[src/rtl/dmem_arb_pkg.sv]
// Shared definitions for the data-memory arbiter: FSM encoding, port ids,
// wait-state counter width and the alignment helper.
package dmem_arb_pkg;

  typedef enum logic [1:0] {
    IDLE   = 2'd0,
    ACCESS = 2'd1,
    RESP   = 2'd2
  } arb_state_t;

  localparam logic PORT_CPU   = 1'b0;
  localparam logic PORT_DBG   = 1'b1;
  localparam int   WAIT_CNT_W = 4;

  // A word access must have the two byte-offset bits clear.
  function automatic logic misaligned(input logic [1:0] lo);
    return lo != 2'b00;
  endfunction

endpackage

[src/rtl/dmem_rr_pick.sv]
// Combinational two-way round-robin pick. On a tie the port that did not
// win last time gets the grant; a lone requester always wins.
module dmem_rr_pick
  import dmem_arb_pkg::*;
(
  input  logic req0,
  input  logic req1,
  input  logic last_grant,
  output logic valid,
  output logic winner
);

  // Tie goes to the port other than the previous owner.
  always_comb begin
    valid  = req0 | req1;
    winner = PORT_CPU;
    if (req0 && req1) winner = ~last_grant;
    else if (req1)    winner = PORT_DBG;
  end

endmodule

[src/rtl/dmem_arbiter.sv]
// Two-port arbiter in front of a single-port word-addressed data memory.
// Round-robin grant, req/ack handshake, WAIT_CYCLES extra access cycles.
// Optional build macro DMEM_ARB_ALIGN_CHECK_EN: misaligned accesses are
// rejected with ack+err and never reach the memory.
module dmem_arbiter
  import dmem_arb_pkg::*;
#(
  parameter int width       = 32,
  parameter int AddrWidth   = 32,
  parameter int WAIT_CYCLES = 1
) (
  input  logic                 clk,
  input  logic                 rst,
  input  logic                 req0,
  input  logic                 req1,
  input  logic                 we0,
  input  logic                 we1,
  input  logic [AddrWidth-1:0] addr0,
  input  logic [AddrWidth-1:0] addr1,
  input  logic [width-1:0]     wdata0,
  input  logic [width-1:0]     wdata1,
  output logic                 ack0,
  output logic                 ack1,
  output logic [width-1:0]     rdata,
  output logic                 err,
  output logic                 busy,
  output logic                 grant_id,
  output logic                 mem_read,
  output logic                 mem_write,
  output logic [AddrWidth-1:0] mem_addr,
  output logic [width-1:0]     mem_wdata,
  input  logic [width-1:0]     mem_rdata
);

  localparam logic [WAIT_CNT_W-1:0] WAIT_INIT = WAIT_CNT_W'(WAIT_CYCLES);

  arb_state_t             state, state_nxt;
  logic                   last_grant;
  logic                   we_l;
  logic [AddrWidth-1:0]   addr_l;
  logic [width-1:0]       wdata_l;
  logic [WAIT_CNT_W-1:0]  cnt;

  logic                   pick_valid;
  logic                   pick_winner;
  logic                   win_we;
  logic [AddrWidth-1:0]   win_addr;
  logic [width-1:0]       win_wdata;
  logic                   skip_access;

  dmem_rr_pick u_pick (
    .req0       (req0),
    .req1       (req1),
    .last_grant (last_grant),
    .valid      (pick_valid),
    .winner     (pick_winner)
  );

  assign win_we    = pick_winner ? we1    : we0;
  assign win_addr  = pick_winner ? addr1  : addr0;
  assign win_wdata = pick_winner ? wdata1 : wdata0;

`ifdef DMEM_ARB_ALIGN_CHECK_EN
  logic err_l;

  assign skip_access = misaligned(win_addr[1:0]);

  // Remember whether the accepted transaction was rejected for alignment.
  always_ff @(posedge clk or posedge rst) begin
    if (rst)                            err_l <= 1'b0;
    else if (state == IDLE && pick_valid) err_l <= skip_access;
  end

  assign err = (state == RESP) & err_l;
`else
  assign skip_access = 1'b0;
  assign err         = 1'b0;
`endif

  // Next-state: accept in IDLE, count down in ACCESS, single RESP cycle.
  always_comb begin
    state_nxt = state;
    case (state)
      IDLE:    if (pick_valid) state_nxt = skip_access ? RESP : ACCESS;
      ACCESS:  if (cnt == '0)  state_nxt = RESP;
      RESP:    state_nxt = IDLE;
      default: state_nxt = IDLE;
    endcase
  end

  // State register.
  always_ff @(posedge clk or posedge rst) begin
    if (rst) state <= IDLE;
    else     state <= state_nxt;
  end

  // Accept-time latching, wait counter and read-data capture.
  always_ff @(posedge clk or posedge rst) begin
    if (rst) begin
      last_grant <= PORT_DBG;
      grant_id   <= PORT_CPU;
      we_l       <= 1'b0;
      addr_l     <= '0;
      wdata_l    <= '0;
      cnt        <= '0;
      rdata      <= '0;
    end else begin
      case (state)
        IDLE: if (pick_valid) begin
          last_grant <= pick_winner;
          grant_id   <= pick_winner;
          we_l       <= win_we;
          addr_l     <= win_addr;
          wdata_l    <= win_wdata;
          cnt        <= WAIT_INIT;
        end
        ACCESS: begin
          if (cnt == '0) begin
            if (!we_l) rdata <= mem_rdata;
          end else begin
            cnt <= cnt - 1'b1;
          end
        end
        default: ;
      endcase
    end
  end

  // Strobes are gated with rst so a write can never land on the falling
  // edge that follows a mid-transaction reset.
  assign mem_read  = (state == ACCESS) & ~we_l & ~rst;
  assign mem_write = (state == ACCESS) &  we_l & ~rst;
  assign mem_addr  = addr_l;
  assign mem_wdata = wdata_l;

  assign busy = (state != IDLE);
  assign ack0 = (state == RESP) & (grant_id == PORT_CPU);
  assign ack1 = (state == RESP) & (grant_id == PORT_DBG);

endmodule

[config.mk]
export PLATFORM = ihp-sg13g2
export DESIGN_NAME = dmem_arbiter
export DESIGN_NICKNAME = d
export VERILOG_FILES = /design/src/rtl/dmem_arb_pkg.sv /design/src/rtl/dmem_rr_pick.sv /design/src/rtl/dmem_arbiter.sv
export SDC_FILE = /design/constraint.sdc
export NUM_CORES = 1
export LEC_CHECK = 0
export BUFFER_PORTS_ARGS = -buffer_cell sg13g2_buf_1
export CORE_MARGIN = 24
export CORE_UTILIZATION = 45
export DETAILED_ROUTE_END_ITERATION = 10
export GPL_TIMING_DRIVEN = 0
export PLACE_DENSITY = 0.81
export SLEW_MARGIN = 20
export SYNTH_ARGS = -nofsm -noshare
export SYNTH_HDL_FRONTEND = slang
export SYNTH_SLANG_ARGS = --single-unit
[constraint.sdc]
create_clock -name clk -period 5.3 [get_ports clk]
set_clock_uncertainty 0.2 [all_clocks]
set_input_delay 1.06 -clock clk [delete_from_list [all_inputs] [get_ports clk]]
set_output_delay 1.06 -clock clk [all_outputs]
set_load 0.03 [all_outputs]
==> results of run 1 <==
## flip-flops by register name, indices dropped and copies added, names as in the netlist
name / cells
mem_addr: 32
grant_id: 1
last_grant: 1
state: 2
mem_wdata: 32
we_l: 1
cnt: 4
rdata: 32
## worst paths after layout
kind	from	slack [ns]	to
min in group asynchronous	rst	0.97	mem_wdata[31]$_DFFE_PP0P_
max in group asynchronous	rst	3.32	rdata[22]$_DFFE_PP0P_
hold reg to reg	last_grant$_DFFE_PP1P_	0.11	last_grant$_DFFE_PP1P_
setup / recovery	rst	2.59	mem_read
setup reg to reg	state[0]$_DFFE_PP0P_	3.44	mem_wdata[8]$_DFFE_PP0P_
hold / removal	last_grant$_DFFE_PP1P_	0.11	last_grant$_DFFE_PP1P_
## layout make-up
| cell class | count | area, um2 | share of cell area (%) |
|---|---|---|---|
| clock buffers | 17 | 391.9 | 3.604 |
| repair buffers | 309 | 2243 | 20.62 |
| flip-flops and latches | 105 | 5144 | 47.30 |
| clock inverters | 7 | 38.10 | 0.3504 |
| multi-input cells | 197 | 2223 | 20.44 |
| plain buffers | 29 | 448.2 | 4.121 |
| inverters | 70 | 381.0 | 3.504 |
| tie cells | 1 | 7.258 | 0.06673 |
## stage by stage
step | worst slack, ns | cell area [um2] | util, % | cells
floorplan | 2.027 | 8203 | - | 402
global placement | 1.396 | 10140 | 56.83 | 669
detailed placement | 2.592 | 10450 | 58.54 | 711
CTS | 2.591 | 10880 | 60.95 | 735
global route | 2.564 | 10880 | 60.95 | 735
finish | 2.592 | 10880 | 60.95 | 735
## worst register-to-register path, stage by stage (launching register included)
cell and delay [ns]:
dfrbpq_1 0.21, nor2_1 0.17, and3_1 0.16, buf_1 0.12
buf_8 0.10, buf_1 0.26, buf_8 0.16, buf_1 0.18
a22oi_1 0.11, o21ai_1 0.05
## cells in the mapped netlist
| master | instances | area share [%] |
|---|---|---|
| a21o_1 | 1 | 0.15 |
| a22oi_1 | 66 | 8.7 |
| and2_1 | 1 | 0.11 |
| and2_2 | 1 | 0.13 |
| and3_1 | 2 | 0.31 |
| buf_1 | 6 | 0.53 |
| buf_16 | 3 | 1.7 |
| buf_2 | 14 | 1.5 |
| buf_8 | 6 | 1.7 |
| dfrbpq_1 | 105 | 63 |
| inv_1 | 70 | 4.6 |
| mux2_1 | 30 | 6.6 |
| mux2_2 | 2 | 0.49 |
| nand2_1 | 5 | 0.44 |
| nand2b_1 | 1 | 0.11 |
| nand3_1 | 7 | 0.77 |
| nand3b_1 | 1 | 0.15 |
| nand4_1 | 1 | 0.13 |
| nor2_1 | 2 | 0.18 |
| nor2b_1 | 1 | 0.11 |
| nor2b_2 | 1 | 0.15 |
| nor3_1 | 5 | 0.55 |
| nor4_2 | 1 | 0.27 |
| o21ai_1 | 68 | 7.5 |
| or2_1 | 1 | 0.11 |
| tielo | 1 | 0.089 |
## where the power goes
part	switching, mW	internal, mW
combinational	0.792	0.458
clock	0.190	0.232
sequential	0.126	1.60
## cell families after synthesis
family,count (synthesis),synth area share [%]
muxes,32,7.124
DFF,105,62.73
AOI/OAI and AO/OA,135,16.41
and+or+nand+nor,30,3.540
other,1,0.08850
buffers and inverters,99,10.11
## per-layer routing
layer	vias up	global-route usage [%]
Metal1	2137	-
Metal2	1977	23.76
Metal3	110	14.18
Metal4	0	0.3745
Metal5	-	0
==> flow_summary.ini, run 1 <==
[worst_setup_path]
crit_cells = 3
cp-end-kind = output pin
worst-path-max-fanout = 3
path_buf_inv = 2
crit_chain = buf_1, nor3_1, buf_1
path_delay_family = buffers and inverters
crit_arrival_ns = 1.45
cp.required_ns = 4.04
crit_type = input port to output pin
worstSetupStartpointType = input port
crit_top_cell = buf_1
rr_worst_depth = 9
cp_slowest_cell = buf_1
max_stage_delay_ns = 0.19

[yosys]
ys_types = 26
synthCells = 402
syn-num-nets = 568
ys_ff_latch = 105
ys_seq_area_share_pct = 62.73
yosysWarnings = 1
avgSynthCellArea_um2 = 20.41
syn_area_um2 = 8203

[floorplanning]
dieArea_um2 = 33490
io-pin-count = 269
die_w_um = 183.0
initial_core_util_pct = 45.97
dieHeight_um = 183.0
rows = 35
tap_cells = 0
coreArea_um2 = 17840

[final_layout]
syn_to_final_growth_pct = 32.58
layout_common_cells = buf_1, dfrbpq_1, inv_1
drive_gt1_share_pct = 6.122
fillers = 933
antenna_cells = 0
final_nets = 896
final_common_cell = buf_1

[sta]
finalHoldViolCount = 0
finalHoldWorstSlack_ns = 0.1147
tns_ns = 0
fin_crit_ns = 2.708
worst_slew_pin_slew_ns = 0.3034
max_freq_ghz = 0.3692
fin_crit_sh_pct = 51.10
drv_fanout = 1
final_max_slew_viol_count = 0
finalSetupViolCount = 0
rsz0062_at_grt = false
relSlewSlack_pct = 87.90

[detailed_routing]
top_layer_used = Metal4
wl_um = 23600
wl_metal4_um = 681
drt_iter0_drc = 283
ant_nets = 0
dr_total_vias = 4224
first_pass_iters = 4
vias_per_cell = 5.747
wl_metal3_um = 10060
wl_per_cell_um = 32.11
drc = 0
metal2_length_um = 12860

[power_and_ir_drop]
total_power_mw = 3.397
leakagePower_nw = 503.5
p_per_area_nw_per_um2 = 312.4
vdd.ir_drop.worst_uv = 7671

[clocking]
clk_pin_slew_ns = 0.04
cts_setup_buffers = 0
clk_latency_ns = 0.33
cts_tree = built
h-tree-depth = 4
clock-root-buffer = buf_4
hold_buffers = 0
cts_buffers = 17
cts_sinks = 105
clock_path_buffers = 2
post_cts_resized = 0

[global_routing]
gr-usage-all-layers_pct = 9.299
grt.overflow.total = 0
grt_max_degree = 17
grt_pass1_vias = 4471
antenna_found_initial = 0
grt_pass1_wl_um = 34260

[hold_path]
hold_path.class = flop to flop
min_path_cells = 2

[run]
cap_violations = 0

[placed_design]
dp_hpwl_um = 20330
numPortBuffers = 267
gp_congestion = 0.6211

[outcome]
status = finished, violations left
failed_checks = fanout limit
Note: power is estimated with default switching activity, not from simulation.
==> inputs of run 2 (changes only) <==
--- a/config.mk
+++ b/config.mk
@@ -5,12 +5,13 @@
 export SDC_FILE = /design/constraint.sdc
 export NUM_CORES = 1
 export LEC_CHECK = 0
+export ABC_AREA = 1
 export BUFFER_PORTS_ARGS = -buffer_cell sg13g2_buf_1
 export CORE_MARGIN = 24
 export CORE_UTILIZATION = 45
 export DETAILED_ROUTE_END_ITERATION = 10
 export GPL_TIMING_DRIVEN = 0
-export PLACE_DENSITY = 0.81
+export PLACE_DENSITY = 0.8
 export SLEW_MARGIN = 20
 export SYNTH_ARGS = -nofsm -noshare
 export SYNTH_HDL_FRONTEND = slang
==> constraint.sdc (replaced) <==
create_clock -name clk -period 2.65 [get_ports clk]
set_clock_uncertainty 0.2 [all_clocks]
set_input_delay 0.53 -clock clk [delete_from_list [all_inputs] [get_ports clk]]
set_output_delay 0.53 -clock clk [all_outputs]
set_load 0.03 [all_outputs]
==> run 2 against run 1 <==
Largest power group unchanged. The run still ends with fanout limit unresolved. Sequential power is 100% higher. Register-to-register slack worse by 2.7 ns. Sequential share of layout area decreased by 1.9 points. Power grew 100%.
==> flow_summary.ini, run 2 <==
[global_routing]
gr-usage-all-layers_pct = 9.282
grt_pass1_wl_um = 35110
grt_pass1_vias = 4852
grt.overflow.total = 0
antenna_found_initial = 0
grt_max_degree = 17

[yosys]
synth.largest_area_cell = dfrbpq_1
ys_ff_latch = 105
syn-num-nets = 706
ys_types = 18
yosysMostFrequentCell = nand2_1
synthTopCellsByCount = nand2_1, dfrbpq_1, nand3_1
synthCells = 540
netlist.area_leader.share_pct = 59.68
ys_seq_area_share_pct = 59.68
yosys-top-cells-area = dfrbpq_1, nand2_1, nand3_1
avgSynthCellArea_um2 = 15.96
yosysWarnings = 1
synth_ff_type = dfrbpq_1
syn_area_um2 = 8618

[floorplanning]
die_w_um = 186.4
initial_core_util_pct = 47.12
io-pin-count = 269
coreArea_um2 = 18290
dieHeight_um = 186.4
rows = 35
dieArea_um2 = 34740
tap_cells = 0

[power_and_ir_drop]
seqPwrFrac_pct = 50.7
clkPwrFrac_pct = 12.4
vdd.ir_drop.worst_uv = 8759
p_per_area_nw_per_um2 = 603.8
leakagePower_nw = 492.9
pwr-share-comb_pct = 36.8
p_int_mw = 4.506
p_sw_mw = 2.330
switching_share_pct = 34.08

[clocking]
h-tree-depth = 4
cts_setup_buffers = 0
clk_latency_ns = 0.34
clock_path_buffers = 2
cts_tree = built
cts_sinks = 105
clock-root-buffer = buf_4
post_cts_resized = 0
cts_buffers = 17
hold_buffers = 0
clk_pin_slew_ns = 0.04

[worst_setup_path]
cp-end-kind = output pin
rrSetupSlack_ns = 0.79
worstSetupStartpointType = flop
cp_slowest_cell = dfrbpq_1
max_stage_delay_ns = 0.22
crit_arrival_ns = 1.20
rr_worst_depth = 11
cp.required_ns = 1.92
path_buf_inv = 3
r2r_start = state[0]$_DFFE_PP0P_
worst-path-max-fanout = 4
crit_type = flop to output pin
r2r-end = mem_wdata[30]$_DFFE_PP0P_
path_delay_family = buffers and inverters
crit_chain = inv_1, nor2_1, inv_1, nor3_1, buf_1
crit_top_cell = inv_1

[run]
cap_violations = 0

[detailed_routing]
first_pass_iters = 4
vias_per_cell = 5.206
dr_total_vias = 4566
wl_per_cell_um = 27.83
ant_nets = 0
drt_iter0_drc = 192
wl_um = 24400
drc = 0

[hold_path]
hold_path.class = flop to flop
worstHoldStart = rdata[2]$_DFFE_PP0P_
min_path_cells = 2
min_to = rdata[2]$_DFFE_PP0P_

[final_layout]
antenna_cells = 0
syn_to_final_growth_pct = 31.37
fin_cells = 877
drive_gt1_share_pct = 4.447
final_common_cell = buf_1
seq_area_um2 = 5144
layout_common_cells = buf_1, nand2_1, dfrbpq_1
multiInputGateArea_um2 = 2854
fillers = 987
final_nets = 1038

[outcome]
failed_checks = fanout limit
status = finished, violations left

[placed_design]
numPortBuffers = 267
gp_congestion = 0.6057
dp_hpwl_um = 20790
dpl_worst_slack_ns = 0.4289
dp_cells = 853

[sta]
worst_slew_pin_slew_ns = 0.2441
finalHoldViolCount = 0
tns_ns = 0
finalHoldWorstSlack_ns = 0.09435
max_freq_ghz = 0.5181
relSlewSlack_pct = 90.26
drv_fanout = 1
setup_slack_ns = 0.7200
final_max_slew_viol_count = 0
rsz0062_at_grt = false
finalSetupViolCount = 0
fin_crit_ns = 1.930
fin_crit_sh_pct = 72.83
-- run 2: changes by cell type after synthesis, sizes merged, moves of 3 or more --
cell   delta
a22oi    -66
nor2      +7
inv      -27
o21ai    -34
nand3    +63
nor3      -3
mux2     -32
nand2   +234
-- run 2: power by group through the flow --
stage	logic (mW)	registers, mW	clock network [mW]
4_1_cts	2.55	3.47	0.868
2_1_floorplan	0.977	4.12	0
3_5_place_dp	2.55	3.49	0
5_1_grt	2.76	3.53	0.924
6_report	2.52	3.47	0.851
3_3_place_gp	2.42	3.47	0
-- run 2: cell type report --
cell class | instances | area share, %
buffer | 30 | 3.349
clock buffer | 17 | 3.462
clock inverter | 7 | 0.3365
inverter | 43 | 2.083
multi-input combinational | 361 | 25.21
sequential | 105 | 45.43
tie | 1 | 0.06410
timing repair buffer | 313 | 20.06
-- run 2: worst max path at each step --
stage / startpoint / cells past startpoint / to
after floorplan: rst / 1 / cnt[0]$_DFFE_PP0P_
after global placement: rst / 2 / rdata[16]$_DFFE_PP0P_
after detailed placement: req0 / 11 / mem_wdata[30]$_DFFE_PP0P_
after CTS: state[0]$_DFFE_PP0P_ / 5 / mem_write
after global routing: state[0]$_DFFE_PP0P_ / 5 / mem_write
final: state[0]$_DFFE_PP0P_ / 5 / mem_write
-- run 2: stage by stage --
step           cell area (um2)  util [%]  power (mW)
3_5_place_dp             10890     59.55       6.037
5_1_grt                  11320     61.90       7.214
2_1_floorplan             8620         -       5.095
4_1_cts                  11320     61.90       6.893
6_report                 11320     61.90       6.837
3_3_place_gp             10560     57.73       5.888
-- run 2: routing by layer --
| metal | share of wire, % | GRT usage [%] | wire, um | vias to the layer above |
|---|---|---|---|---|
| Metal1 | - | - | - | 2444 |
| Metal2 | 47 | 21.15 | 11580 | 2051 |
| Metal3 | 50 | 16.44 | 12320 | 71 |
| Metal4 | 2.1 | 0 | 502 | 0 |
| Metal5 | 0 | 0 | 0 | - |
-- run 2: logic make-up after synthesis --
logic type	after synthesis	share of synthesized area [%]
other	1	0.08421
buffers and inverters	73	7.116
AOI/OAI and AO/OA	38	4.084
DFF	105	59.68
xor gates and xnor gates	1	0.1684
and+or+nand+nor	322	28.86
-- run 2: worst reg2reg max path: stages (launching register included) --
cell      delay [ns]
dfrbpq_1        0.21
nor2_2          0.07
o21ai_1         0.05
buf_2           0.09
buf_1           0.17
nor2_2          0.13
buf_4           0.14
buf_1           0.19
buf_4           0.17
buf_1           0.17
nand2_1         0.08
nand3_1         0.06
==> inputs of run 3 (changes only) <==
--- a/config.mk
+++ b/config.mk
@@ -5,13 +5,13 @@
 export SDC_FILE = /design/constraint.sdc
 export NUM_CORES = 1
 export LEC_CHECK = 0
-export ABC_AREA = 1
+export ABC_AREA = 0
 export BUFFER_PORTS_ARGS = -buffer_cell sg13g2_buf_1
 export CORE_MARGIN = 24
 export CORE_UTILIZATION = 45
 export DETAILED_ROUTE_END_ITERATION = 10
 export GPL_TIMING_DRIVEN = 0
-export PLACE_DENSITY = 0.8
+export PLACE_DENSITY = 0.81
 export SLEW_MARGIN = 20
 export SYNTH_ARGS = -nofsm -noshare
 export SYNTH_HDL_FRONTEND = slang
==> constraint.sdc (replaced) <==
create_clock -name clk -period 1.9 [get_ports clk]
set_clock_uncertainty 0.2 [all_clocks]
set_input_delay 0.38 -clock clk [delete_from_list [all_inputs] [get_ports clk]]
set_output_delay 0.38 -clock clk [all_outputs]
set_load 0.03 [all_outputs]
==> run 3 against run 2 <==
The flow still finishes with violations (fanout limit). Combinational power grew 42%. Core utilization grew 2.5 points. Clock-buffer cell count is the same. Sequential share of layout area shrank 0.70 points. Sequential cell count is the same. Largest power group unchanged.
==> flow_summary.ini, run 3 (synthesis gave the netlist of run 1 again) <==
[detailed_routing]
dr_total_vias = 4542
wl_metal3_um = 10310
wl_per_cell_um = 33.51
drt_iter0_drc = 365
wl_metal4_um = 1216
drc = 0
first_pass_iters = 4
wl_um = 25900
ant_nets = 0
vias_per_cell = 5.876
metal2_length_um = 14370

[clocking]
clk_pin_slew_ns = 0.04
clk_latency_ns = 0.34
cts_setup_buffers = 0
clock_path_buffers = 2
cts_sinks = 105
cts_buffers = 17
clock-root-buffer = buf_4
h-tree-depth = 4
cts_tree = built

[power_and_ir_drop]
pwr-share-comb_pct = 37.2
clkPwrFrac_pct = 12.5
switching_share_pct = 33.05
leakagePower_nw = 484.0
p_sw_mw = 3.174
p_per_area_nw_per_um2 = 835.1
seqPwrFrac_pct = 50.4
vdd.ir_drop.worst_uv = 9816
p_int_mw = 6.429

[final_layout]
fin_util_pct = 64.44
syn_to_final_growth_pct = 40.19
final_common_cell = buf_1
postLayoutCellArea_um2 = 11500
layout_common_cells = buf_1, dfrbpq_1, inv_1
final_nets = 934
drive_gt1_share_pct = 6.080
antenna_cells = 0

[hold_path]
hold_path.class = input port to flop

[floorplanning]
io-pin-count = 269
dieArea_um2 = 33490
rows = 35
initial_core_util_pct = 45.97
die_w_um = 183.0
coreArea_um2 = 17840
tap_cells = 0
dieHeight_um = 183.0

[global_routing]
grt_max_degree = 17
grt_pass1_vias = 4526
busiest_layer = Metal2
grt.overflow.total = 0
gr-usage-all-layers_pct = 9.844
gr-usage-metal3_pct = 14.08
globalRoutemetal4Util_pct = 0.1739
grt_util_metal2_pct = 26.58
antenna_found_initial = 0
grt_pass1_wl_um = 36010

[sta]
drv_fanout = 1
fin_crit_sh_pct = 90.58
tns_ns = 0
relSlewSlack_pct = 89.57
max_freq_ghz = 0.5811
finalHoldWorstSlack_ns = 0.01751
worst_slew_pin_slew_ns = 0.2614
rsz0062_at_grt = false
fin_crit_ns = 1.721
final_max_slew_viol_count = 0
finalSetupViolCount = 0
finalHoldViolCount = 0

[placed_design]
dp_hpwl_um = 20840
numPortBuffers = 267
place_area_um2 = 10450
gp_congestion = 0.6135

[worst_setup_path]
worst-path-max-fanout = 8
cp.required_ns = 1.90
worstSetupStartpointType = flop
cp-end-kind = flop
crit_arrival_ns = 1.72
crit_type = flop to flop

[outcome]
status = finished, violations left
failed_checks = fanout limit

[run]
cap_violations = 0
## run 3: cell count changes in the layout (fill, tap and decap cells not counted), moves of 27 or more
cell / before / now
inv_1: 49 / 76
a22oi_1: 0 / 66
nand2_1: 239 / 5
o21ai_1: 34 / 68
nand3_1: 70 / 7
dlygate4sd3_1: 0 / 38
mux2_1: 0 / 30
## run 3: what timing repair did
| item | CTS | global route |
|---|---|---|
| hold buffers | 21 | 17 |
| setup endpoints to repair | 0 | 27 |
| hold endpoints to repair | 21 | 17 |
| gates resized for setup | 0 | 1 |
## run 3: critical path: stages, from the launching register on
cell      delay (ns)
dfrbpq_1        0.22
nor2_1          0.19
and3_1          0.16
buf_1           0.10
buf_8           0.09
buf_2           0.17
buf_8           0.12
buf_1           0.17
a22oi_1         0.11
o21ai_1         0.06
## run 3: final cells by class
type | count | area [um2]
fill | 863 | 6345
sequential | 105 | 5144
timing repair buffer | 347 | 2865
multi-input combinational | 197 | 2223
buffer | 29 | 448.2
clock buffer | 17 | 391.9
inverter | 70 | 382.8
clock inverter | 7 | 38.10
tie | 1 | 7.258
## run 3: path summary, 6_finish.rpt
path                                       from                   endpoint  slack, ns  cells past startpoint
min in group asynchronous                   rst  mem_wdata[30]$_DFFE_PP0P_       0.31                      3
setup / recovery           state[0]$_DFFE_PP0P_  mem_wdata[21]$_DFFE_PP0P_       0.18                      9
hold reg to reg            rdata[9]$_DFFE_PP0P_       rdata[9]$_DFFE_PP0P_       0.12                      1
max in group asynchronous                   rst      rdata[14]$_DFFE_PP0P_       0.42                      6
setup reg to reg           state[0]$_DFFE_PP0P_  mem_wdata[21]$_DFFE_PP0P_       0.18                      9
hold / removal                        wdata0[8]   mem_wdata[8]$_DFFE_PP0P_       0.02                      3
## run 3: power by group through the flow
stage               Combinational (mW)  Sequential [mW]  Clock (mW)
floorplan                         1.42             5.70           0
global placement                  3.32             4.81           0
detailed placement                3.54             4.84           0
CTS                               3.56             4.82        1.22
global route                      3.84             4.91        1.30
finish                            3.57             4.84        1.20
## run 3: through the flow
step	power, mW	std cells	setup slack [ns]
finish	9.604	773	0.1791
global route	10.06	773	0.07491
floorplan	7.116	402	0.1933
CTS	9.595	756	0.07501
detailed placement	8.380	711	-0.008636
global placement	8.136	669	-0.2140
## run 3: routing by layer
layer   part of all wire, %  vias to the layer above
Metal5                    0                        -
Metal4                  4.7                        0
Metal3                   40                      195
Metal2                   55                     2131
Metal1                    -                     2216
